--- src/rtl/adc_log_pkg.sv ---
// Shared constants and stage payload type for the ADC-to-ln(mV) pipeline.
package adc_log_pkg;

    localparam int SCALE  = 1000;
    localparam int SHIFT  = 16;
    localparam int MV_MAX = 1000;
    localparam int LN2_Q  = 177;
    localparam int FRAC_W = 8;

    localparam int FLAG_ZERO = 0;
    localparam int FLAG_SAT  = 1;

    // Payload fields are sized for the widest supported configuration.
    localparam int PAY_CH_W = 8;
    localparam int PAY_W    = 16;

    typedef struct packed {
        logic                valid;
        logic [PAY_CH_W-1:0] ch;
        logic [1:0]          flags;
        logic [PAY_W-1:0]    data;
    } stage_t;

endpackage

--- src/rtl/adc_log_pipeline_log2_lzd.sv ---
// Leading-one detector: returns the integer part p of log2(mv) and the
// FRAC_W bits directly below the leading one as the fractional estimate.
module log2_lzd #(
    parameter int  MV_W   = 16,
    parameter int  FRAC_W = 8,
    localparam int P_W    = (MV_W > 1) ? $clog2(MV_W) : 1
) (
    input  logic [MV_W-1:0]   i_mv,
    output logic [P_W-1:0]    o_p,
    output logic [FRAC_W-1:0] o_f
);

    logic [MV_W+FRAC_W-1:0] w_ext;
    logic [MV_W+FRAC_W-1:0] w_align;

    always_comb begin
        o_p = '0;
        for (int i = 0; i < MV_W; i++) begin
            if (i_mv[i[P_W-1:0]]) o_p = P_W'(i);
        end
    end

    // Move the leading one to the top bit; the FRAC_W bits below it are the
    // fraction, with zeros shifted in when fewer bits exist below the one.
    assign w_ext   = {i_mv, FRAC_W'(0)};
    assign w_align = w_ext << (MV_W - 1 - int'(o_p));
    assign o_f     = FRAC_W'(w_align >> (MV_W - 1));

endmodule

--- src/rtl/adc_log_pipeline.sv ---
// Four-stage ADC code -> millivolt -> log2 -> ln(mV) converter feeding the
// capture FIFO, with whole-pipe stall on FIFO full and a refused-sample counter.
module adc_log_pipeline
    import adc_log_pkg::*;
#(
    parameter int  DATA_W = 16,
    parameter int  N_CH   = 4,
    parameter int  SCALE  = adc_log_pkg::SCALE,
    parameter int  SHIFT  = adc_log_pkg::SHIFT,
    parameter int  MV_W   = 16,
    parameter int  MV_MAX = adc_log_pkg::MV_MAX,
    parameter int  FRAC_W = adc_log_pkg::FRAC_W,
    parameter int  LN2_Q  = adc_log_pkg::LN2_Q,
    parameter int  CNT_W  = 16,
    localparam int CH_W   = (N_CH > 1) ? $clog2(N_CH) : 1
) (
    input  logic              clk,
    input  logic              rst,
    input  logic [DATA_W-1:0] adc_data,
    input  logic [CH_W-1:0]   adc_ch,
    input  logic              valid_in,
    output logic              in_ready,
    input  logic              fifo_full,
    output logic              wr_en,
    output logic [15:0]       result_data,
    output logic [CH_W-1:0]   result_ch,
    output logic [1:0]        result_flags,
    output logic [CNT_W-1:0]  drop_cnt
);

    localparam int PROD_W = DATA_W + $clog2(SCALE) + 1;
    localparam int P_W    = (MV_W > 1) ? $clog2(MV_W) : 1;
    localparam int LOG_W  = P_W + FRAC_W;
    localparam int LNP_W  = PAY_W + FRAC_W;

    function automatic logic [MV_W:0] clamp_mv(input logic [PROD_W-1:0] x);
        if (x > PROD_W'(MV_MAX)) return {1'b1, MV_W'(MV_MAX)};
        return {1'b0, MV_W'(x)};
    endfunction

    function automatic logic [PAY_W-1:0] ln_of(input logic [PAY_W-1:0] lg,
                                               input logic zero);
        logic [LNP_W-1:0] prod;
        prod = LNP_W'(lg) * LNP_W'(LN2_Q);
        if (zero) return '0;
        return PAY_W'(prod >> FRAC_W);
    endfunction

    function automatic logic [CNT_W-1:0] sat_inc(input logic [CNT_W-1:0] c);
        return (&c) ? c : c + CNT_W'(1);
    endfunction

    stage_t r_p1, r_p2, r_p3, r_p4;
    stage_t w_s1, w_s2, w_s3, w_s4;
    logic [CNT_W-1:0]  r_drop;
    logic              w_stall;
    logic              w_en;
    logic [PROD_W-1:0] w_prod;
    logic [MV_W:0]     w_mv_sat;
    logic [P_W-1:0]    w_p;
    logic [FRAC_W-1:0] w_f;
    logic              w_unused;

    assign w_stall  = r_p4.valid & fifo_full;
    assign w_en     = ~w_stall;
    assign in_ready = w_en;

    // S1: scale to millivolts and clamp; empty slots carry an all-zero payload
    assign w_prod   = (PROD_W'(adc_data) * PROD_W'(SCALE)) >> SHIFT;
    assign w_mv_sat = clamp_mv(w_prod);

    always_comb begin
        w_s1 = '0;
        if (valid_in) begin
            w_s1.valid            = 1'b1;
            w_s1.ch               = PAY_CH_W'(adc_ch);
            w_s1.flags[FLAG_SAT]  = w_mv_sat[MV_W];
            w_s1.flags[FLAG_ZERO] = (w_mv_sat[MV_W-1:0] == '0);
            w_s1.data             = PAY_W'(w_mv_sat[MV_W-1:0]);
        end
    end

    // S2: leading-one position and fraction packed as {p, f}
    log2_lzd #(
        .MV_W   (MV_W),
        .FRAC_W (FRAC_W)
    ) u_lzd (
        .i_mv (MV_W'(r_p1.data)),
        .o_p  (w_p),
        .o_f  (w_f)
    );

    always_comb begin
        w_s2      = r_p1;
        w_s2.data = PAY_W'({w_p, w_f});
    end

    // S3: fixed-point log2 in 8.8
    always_comb begin
        w_s3      = r_p2;
        w_s3.data = PAY_W'((LOG_W'(r_p2.data[FRAC_W +: P_W]) << FRAC_W)
                           | LOG_W'(r_p2.data[FRAC_W-1:0]));
    end

    // S4: ln = log2 * ln(2), forced to zero for a zero reading
    always_comb begin
        w_s4      = r_p3;
        w_s4.data = ln_of(r_p3.data, r_p3.flags[FLAG_ZERO]);
    end

    always_ff @(posedge clk or posedge rst) begin
        if (rst) begin
            r_p1 <= '0;
            r_p2 <= '0;
            r_p3 <= '0;
            r_p4 <= '0;
        end else if (w_en) begin
            r_p1 <= w_s1;
            r_p2 <= w_s2;
            r_p3 <= w_s3;
            r_p4 <= w_s4;
        end
    end

    always_ff @(posedge clk or posedge rst) begin
        if (rst) begin
            r_drop <= '0;
        end else if (valid_in && !in_ready) begin
            r_drop <= sat_inc(r_drop);
        end
    end

    assign wr_en        = r_p4.valid & ~fifo_full;
    assign result_data  = r_p4.data;
    assign result_ch    = r_p4.ch[CH_W-1:0];
    assign result_flags = r_p4.flags;
    assign drop_cnt     = r_drop;

    assign w_unused = ^{r_p1.data, r_p2.data, r_p4.ch};

endmodule

--- config.mk ---
export PLATFORM = asap7
export DESIGN_NAME = adc_log_pipeline
export DESIGN_NICKNAME = d
export VERILOG_FILES = /design/src/rtl/adc_log_pkg.sv /design/src/rtl/adc_log_pipeline_log2_lzd.sv /design/src/rtl/adc_log_pipeline.sv
export SDC_FILE = /design/constraint.sdc
export NUM_CORES = 1
export LEC_CHECK = 0
export ABC_AREA = 1
export ABC_CLOCK_PERIOD_IN_PS = 526
export BUFFER_PORTS_ARGS = -buffer_cell BUFx2_ASAP7_75t_R
export CAP_MARGIN = 40
export CORE_MARGIN = 1.2
export CORE_UTILIZATION = 60
export CORNER = BC
export CTS_CLUSTER_DIAMETER = 30
export DETAILED_ROUTE_END_ITERATION = 10
export GPL_TIMING_DRIVEN = 0
export HOLD_SLACK_MARGIN = 12.0
export PLACE_DENSITY = 0.81
export SLEW_MARGIN = 20
export SYNTH_ARGS = -nofsm -noshare
export SYNTH_HDL_FRONTEND = slang
export SYNTH_SLANG_ARGS = --single-unit
--- constraint.sdc ---
# times in ps, capacitances in fF
create_clock -name clk -period 526 [get_ports clk]
set_input_delay 105.2 -clock clk [delete_from_list [all_inputs] [get_ports clk]]
set_output_delay 105.2 -clock clk [all_outputs]
set_load 0.5 [all_outputs]
==> flow_summary_export.csv, run 1 <==
group,metric,value,unit
run_status,run_status,"complete, no violations",
final_layout,postLayoutCellArea,122.6,sq um
floorplan,ios,60,
setup_path,required,560,ps
setup_path,max_stage_delay,52,ps
placed_design,place_hpwl,1520,um
timing,slew_viol_final,0,
timing,setup_violations,0,
route,drc_errors,0,
floorplan,initial_core_util,0.6176,
final_layout,layout.nets,1112,
timing,slew-limit-headroom,0.6559,
setup_path,worst-path-buf-inv,3,
setup_path,crit_start,"adc_data[8]",
clock_tree,cts_sinks,78,
yosys,synth.distinct_cells,36,
clock_tree,worstSkewPairLatency,49,ps
route,dr_total_vias,7250,
final_layout,syn_to_final_growth,11.60,%
clock_tree,clock_path_buffers,2,
clock_tree,path_clk_slew,18,ps
placed_design,dp.cells,1115,
placed_design,gp_congestion,0.5717,
route,m3_length,1014,um
flow_run,drv_cap,0,
final_layout,diodes,0,
yosys,synth_area,109.9,sq um
setup_path,rr_startpoint,"r_p3[4]",
yosys,ys_ff_latch,78,
timing,fin_crit,479.0,ps
global_route,grtUsageTotal,0.08932,
route,antenna_left,0,
floorplan,die_y,15.93,um
route,drtIter0Drc,134,
placed_design,io_buffer_count,54,
setup_path,worst_setup_path_end_kind,"flip-flop",
final_layout,nFillCells,969,
setup_path,crit_path_start_kind,"input port",
final_layout,seqCellArea,29.57,sq um
clock_tree,cts_buffers,9,
yosys,yosysSeqAreaShare,0.2691,
clock_tree,post-cts-setup-buffers,0,
setup_path,path_depth,18,
route,wl_per_cell,1.554,um
final_layout,multi_input_area,69.37,sq um
final_layout,instances_no_fill,1131,
global_route,grt_pass1_vias,6927,
floorplan,rows,49,
timing,period_share,0.9107,
clock_tree,cts_max_level,3,
placed_design,placement.cell_area,120.9,sq um
setup_path,critPathCapture,"r_p1[16]",
route,viasPerCell,6.410,
timing,tns,0,ps
global_route,grt_max_degree,33,
setup_path,crit-reg2reg-capture,"result_data[11]",
clock_tree,cts_resized,0,
global_route,overflow,0,
setup_path,path_common_cell,"FAx1",
floorplan,core,177.9,sq um
route,wl_m2,581,um
yosys,ys_warn_count,1,
timing,rsz0062_at_grt,"no",
timing,worst_pin_slew,110.1,ps
setup_path,reg2reg_slack,49,ps
yosys,synthCells,880,
clock_tree,hold_buffers,0,
setup_path,worstPathCellList,"BUFx2, FAx1, INVx1, FAx1, FAx1, FAx1, AND2x2, NOR2x1, AND3x1, AND2x2, INVx1, OAI21x1, AOI21x1, XOR2x2, NAND2x1, NOR2x1, NAND3x1, OAI21x1",
route,first_pass_iters,4,
floorplan,die_x,15.93,um
floorplan,die_area,253.8,sq um
setup_path,cp_max_fo,8,
clock_tree,cts-root-buf,"BUFx4",
yosys,synth.avg_cell_area,0.1248,sq um
setup_path,crit_family,"adder cells",
clock_tree,cts_tree,"built",
route,drt-total-wl,1758,um
setup_path,crit_type,"in2reg",
setup_path,critPathSlowestCell,"FAx1",
timing,fmax,2.088,GHz
global_route,grt_first_pass_wirelength,3023,um
hold_path,holdCritPathClass,"reg2reg",
setup_path,r2r_cells,21,
setup_path,arrival,513,ps
final_layout,drive_gt1_frac,0.2682,
timing,finClkSkew,3.246,ps
timing,finalHoldViolCount,0,
route,route.m4.wl,117,um
## per-layer routing
metal,vias to the layer above,share of wire,track usage
M1,2821,-,-
M2,4054,0.33,0.1840
M3,323,0.58,0.2087
M4,52,0.067,0.01791
M5,0,0.026,0.01849
M6,0,0,0
M7,-,0,0
## layout by cell type, fill, tap and decap left out, types with 52 or more instances in the layout
cell type and n:
INVx1 171, BUFx2 96, NOR2x1 85, AO21x1 79, DFFASRHQNx1 78, TIEHIx1 78
XOR2x2 69, FAx1 62, AND2x2 55, NAND2x1 52
## stage by stage
stage | setup WS (ps) | utilization | hold WS [ps]
floorplan | 55.09 | - | 37.91
global placement | 1.426 | 0.6757 | 38.73
detailed placement | -2.879 | 0.6794 | 39.34
CTS | 46.42 | 0.6892 | 39.46
global route | 28.15 | 0.6892 | 40.44
finish | 46.98 | 0.6892 | 39.41
## worst min path at each step
stage                    from              to  slack (ps)  cells after the start
2_1_floorplan  result_data[7]  result_data[7]          38                      1
3_3_place_gp         r_p3[26]        r_p4[26]          39                      1
3_5_place_dp         r_p3[19]        r_p3[19]          39                      1
4_1_cts              r_p3[19]        r_p3[19]          39                      1
5_1_grt              r_p3[19]        r_p3[19]          40                      1
6_report             r_p3[19]        r_p3[19]          39                      1
## cell usage after synthesis
| cell | instances | area share |
|---|---|---|
| OAI21x1 | 26 | 0.028 |
| AO32x1 | 16 | 0.017 |
| INVx1 | 172 | 0.068 |
| OR4x1 | 3 | 0.0028 |
| AO21x1 | 79 | 0.063 |
| AO21x2 | 1 | 0.00093 |
| NOR2x1 | 85 | 0.068 |
| XNOR2x1 | 1 | 0.0016 |
| NAND2x2 | 2 | 0.0027 |
| BUFx4f | 1 | 0.0011 |
| AO22x1 | 1 | 0.0012 |
| TIEHIx1 | 1 | 0.00040 |
| FAx1 | 62 | 0.12 |
| AND2x2 | 55 | 0.044 |
| OR2x2 | 3 | 0.0024 |
| DFFASRHQNx1 | 78 | 0.27 |
| AOI211x1 | 1 | 0.0016 |
| AOI21x1 | 33 | 0.035 |
| NOR2x2 | 2 | 0.0027 |
| MAJx2 | 1 | 0.0012 |
| NAND2x1 | 52 | 0.041 |
| OAI22x1 | 9 | 0.012 |
| BUFx2 | 41 | 0.027 |
| AND3x1 | 28 | 0.022 |
| AND4x1 | 3 | 0.0028 |
| AOI22x1 | 2 | 0.0027 |
| XOR2x2 | 69 | 0.10 |
| XNOR2x2 | 12 | 0.018 |
| AND5x1 | 2 | 0.0021 |
| AO221x1 | 8 | 0.011 |
| TIELOx1 | 1 | 0.00040 |
| BUFx6f | 1 | 0.0013 |
| INVx2 | 1 | 0.00053 |
| OA21x2 | 15 | 0.014 |
| NAND3x1 | 11 | 0.016 |
| XOR2x1 | 2 | 0.0032 |
## cells by family after synthesis
| logic type | share of synthesized area |
|---|---|
| AOI/OAI and AO/OA | 0.1854 |
| xor gates and xnor gates | 0.1230 |
| adders and majority gates | 0.1164 |
| buffers and inverters | 0.09861 |
| DFF | 0.2691 |
| other | 0.0007963 |
| and+or+nand+nor | 0.2066 |
## state kept, by name (all words and copies together), names as in the netlist
name and cells:
result_ch 2, r_p4 1, r_p3 16, r_p2 16
r_p1 14, result_flags 1, result_data 12, drop_cnt 16
## area by class of cell
type,count,share of cell area
plain buffers,43,0.02652
clock buffers,12,0.01142
clock inverters,4,0.002854
inverters,173,0.06196
multi-input cells,584,0.5658
flip-flops and latches,78,0.2412
well taps,98,0.02331
tie cells,83,0.02961
repair buffers,56,0.03734
Power of run 1 is left out: the tool's default activity adds up to more than one toggle a clock period on the data nets, which glitch-free logic cannot reach.
==> run 2: changes to the inputs <==
--- a/config.mk
+++ b/config.mk
@@ -20,4 +20,7 @@
 export SLEW_MARGIN = 20
 export SYNTH_ARGS = -nofsm -noshare
 export SYNTH_HDL_FRONTEND = slang
+export SYNTH_HIERARCHICAL = 1
+export SYNTH_MINIMUM_KEEP_SIZE = 0
 export SYNTH_SLANG_ARGS = --single-unit
+export TNS_END_PERCENT = 100
==> run 2 against run 1 <==
Die area up 11%. Clock skew shrank 0.37 ps. Sequential share of layout area fell by 2.7 points. Global-route usage down 0.13 points. Core utilization down 0.25 points. Routed wire length rose by 10%. Synthesized cell count up 15%. Design area is 13% higher. Non-clock buffer count is 7 higher. Count of clock-buffer cells in the layout unchanged. Setup slack worse by 11 ps.
==> flow_summary_export.csv, run 2 <==
group,metric,value,unit
pwr,power.share.clock,0.043,
timing,rsz0062_at_grt,"no",
pwr,power.switching,1.530,mW
placed_design,place_hpwl,1684,um
final_layout,layout_commonest_cell,"INVx1",
final_layout,layout.nets,1268,
floorplan,core,200.9,sq um
global_route,grt_pass1_vias,7569,
route,first_pass_iters,4,
final_layout,syn_to_final_growth,11.12,%
setup_path,crit_path_start_kind,"flip-flop",
route,wl_per_cell,1.497,um
yosys,synth_top_area_share,0.2381,
setup_path,crit-reg2reg-capture,"result_data[10]",
final_layout,diodes,0,
setup_path,worst_setup_path_end_kind,"flip-flop",
pwr,p_int,1.792,mW
clock_tree,post-cts-setup-buffers,0,
timing,slew_viol_final,0,
final_layout,instances_no_fill,1292,
pwr,cellPowerDensity,24080,nW/um^2
placed_design,dp.cells,1277,
yosys,ys_top_cells_by_area,"DFFASRHQNx1 (24%), FAx1 (10%), XOR2x2 (8.5%)",
clock_tree,cts_sinks,78,
flow_run,drv_cap,0,
pwr,netSwitchingFraction,0.4606,
clock_tree,cts_resized,0,
global_route,grt_max_degree,29,
route,drt-total-wl,1934,um
timing,setup_violations,0,
pwr,seqPwrFrac,0.131,
hold_path,holdPathStages,1,
timing,worst_pin_slew,94.65,ps
pwr,power_leakage,79.92,nW
pwr,ir_drop,10.89,mV
clock_tree,cts_max_level,3,
yosys,synthTopCellsByCount,"INVx1 (176), NOR2x1 (119), DFFASRHQNx1 (78)",
route,antenna_left,0,
pwr,power_frac_comb,0.825,
hold_path,min_from,"result_data[8]",
yosys,synth.distinct_cells,42,
clock_tree,worstSkewPairLatency,47,ps
timing,fin_crit,490.0,ps
global_route,grtUsageTotal,0.08806,
floorplan,ios,60,
setup_path,cp_max_fo,6,
placed_design,gp_congestion,0.5419,
floorplan,die_y,16.79,um
clock_tree,cts_tree,"built",
final_layout,drive_gt1_frac,0.2626,
floorplan,initial_core_util,0.6180,
placed_design,placement.cell_area,136.4,sq um
floorplan,die_x,16.79,um
yosys,yosysMostFrequentCell,"INVx1",
run_status,run_status,"complete, no violations",
yosys,ys_ff_latch,78,
hold_path,holdCritPathClass,"reg2reg",
timing,tns,0,ps
final_layout,layout_common_cells,"INVx1 (175), NOR2x1 (119), BUFx2 (94), DFFASRHQNx1 (78), TIEHIx1 (78)",
global_route,top_usage_layer,"M2",
timing,fmax,2.041,GHz
hold_path,holdPathEnd,"result_data[8]",
setup_path,required,560,ps
clock_tree,clock_path_buffers,2,
global_route,gr-usage-m2,0.2105,
global_route,grt_use_m3,0.1839,
timing,period_share,0.9316,
yosys,yosys.area.top_type,"DFFASRHQNx1",
global_route,grt_util_m4,0.01358,
route,viasPerCell,6.259,
global_route,grt_first_pass_wirelength,3361,um
timing,hold_ws,38.89,ps
route,drc_errors,0,
setup_path,r2r_cells,20,
final_layout,postLayoutCellArea,138.0,sq um
yosys,ys.flop_type,"DFFASRHQNx1",
setup_path,rr_startpoint,"r_p3[2]",
setup_path,reg2reg_slack,36,ps
yosys,yosysSeqAreaShare,0.2381,
yosys,synth_area,124.2,sq um
placed_design,io_buffer_count,53,
yosys,synth.avg_cell_area,0.1227,sq um
clock_tree,hold_buffers,0,
timing,finalHoldViolCount,0,
clock_tree,cts_buffers,9,
setup_path,crit_type,"reg2reg",
route,dr_total_vias,8087,
timing,slew-limit-headroom,0.7042,
yosys,async_reset_ff_frac,1.000,
timing,finClkSkew,2.872,ps
floorplan,die_area,281.7,sq um
floorplan,rows,52,
clock_tree,cts-root-buf,"BUFx4",
setup_path,arrival,524,ps
route,drtIter0Drc,136,
global_route,overflow,0,
clock_tree,path_clk_slew,19,ps
yosys,ys_warn_count,33,
yosys,synthCells,1012,
-- run 2: cell types whose count changed after synthesis, moves of 7 or more --
cell / previous run / this run
NAND2x2: 2 / 11
INVx2: 1 / 8
XNOR2x2: 12 / 19
OA21x2: 15 / 7
AND3x1: 28 / 19
AOI21x1: 33 / 50
OAI21x1: 26 / 70
NAND2x1: 52 / 71
NOR2x1: 85 / 119
-- run 2: final cells by class --
class,count,area (sq um)
multi-input cells,691,80.96
fillers,1112,62.94
flip-flops and latches,78,29.57
inverters,190,8.806
plain buffers,51,4.753
tie cells,108,4.724
repair buffers,55,4.505
well taps,104,3.033
clock buffers,12,1.400
clock inverters,3,0.2187
-- run 2: power groups by stage --
stage	Combinational (mW)	Clock (mW)	Sequential (mW)
6_report	2.74	0.144	0.436
5_1_grt	2.88	0.152	0.442
4_1_cts	2.75	0.145	0.437
3_5_place_dp	2.75	0	0.443
3_3_place_gp	2.72	0	0.444
2_1_floorplan	2.53	0	0.436
-- run 2: kinds of logic after synthesis --
| logic type | after synthesis | synth area share |
|---|---|---|
| AOI/OAI and AO/OA | 236 | 0.2061 |
| xor gates and xnor gates | 88 | 0.1140 |
| adders and majority gates | 62 | 0.1019 |
| buffers and inverters | 241 | 0.1091 |
| DFF | 78 | 0.2381 |
| other | 2 | 0.0007046 |
| and+or+nand+nor | 305 | 0.2300 |
-- run 2: metrics by stage --
| stage | setup slack, ps | util | power (mW) |
|---|---|---|---|
| floorplan | 50.48 | - | 2.970 |
| detailed placement | 1.811 | 0.6787 | 3.195 |
| CTS | 31.18 | 0.6867 | 3.336 |
| global route | 8.711 | 0.6867 | 3.478 |
| global placement | 4.509 | 0.6754 | 3.162 |
| finish | 35.96 | 0.6867 | 3.322 |
-- run 2: routing by layer --
metal	share of wire	wire length, um	vias up
M7	0	0	-
M6	0	0	0
M1	-	-	3232
M4	0.086	167	34
M3	0.51	988	380
M5	0.022	43	0
M2	0.38	734	4441
-- run 2: worst max path at each step --
stage	from	end	slack [ps]	cells past startpoint
detailed placement	adc_data[5]	r_p1[16]	2	19
global route	r_p3[4]	result_data[10]	9	19
global placement	adc_data[9]	r_p1[16]	5	15
floorplan	adc_data[1]	r_p1[16]	50	19
CTS	r_p3[2]	result_data[10]	31	20
finish	r_p3[2]	result_data[10]	36	20
-- run 2: critical path, cell delays in order, from the launching register on --
cell and delay (ps):
DFFASRHQNx1 40, BUFx2 21, XNOR2x2 31, XOR2x2 27, FAx1 46, XNOR2x2 32, OR4x1 26, FAx1 30
FAx1 30, NOR2x1 15, OA21x2 18, AND2x2 14, INVx1 8, AOI21x1 12, NAND2x1 11, AOI21x1 15
AO21x1 15, AO21x1 17, FAx1 37, INVx1 10, AO32x1 19
(Power assumes the default switching activity.)
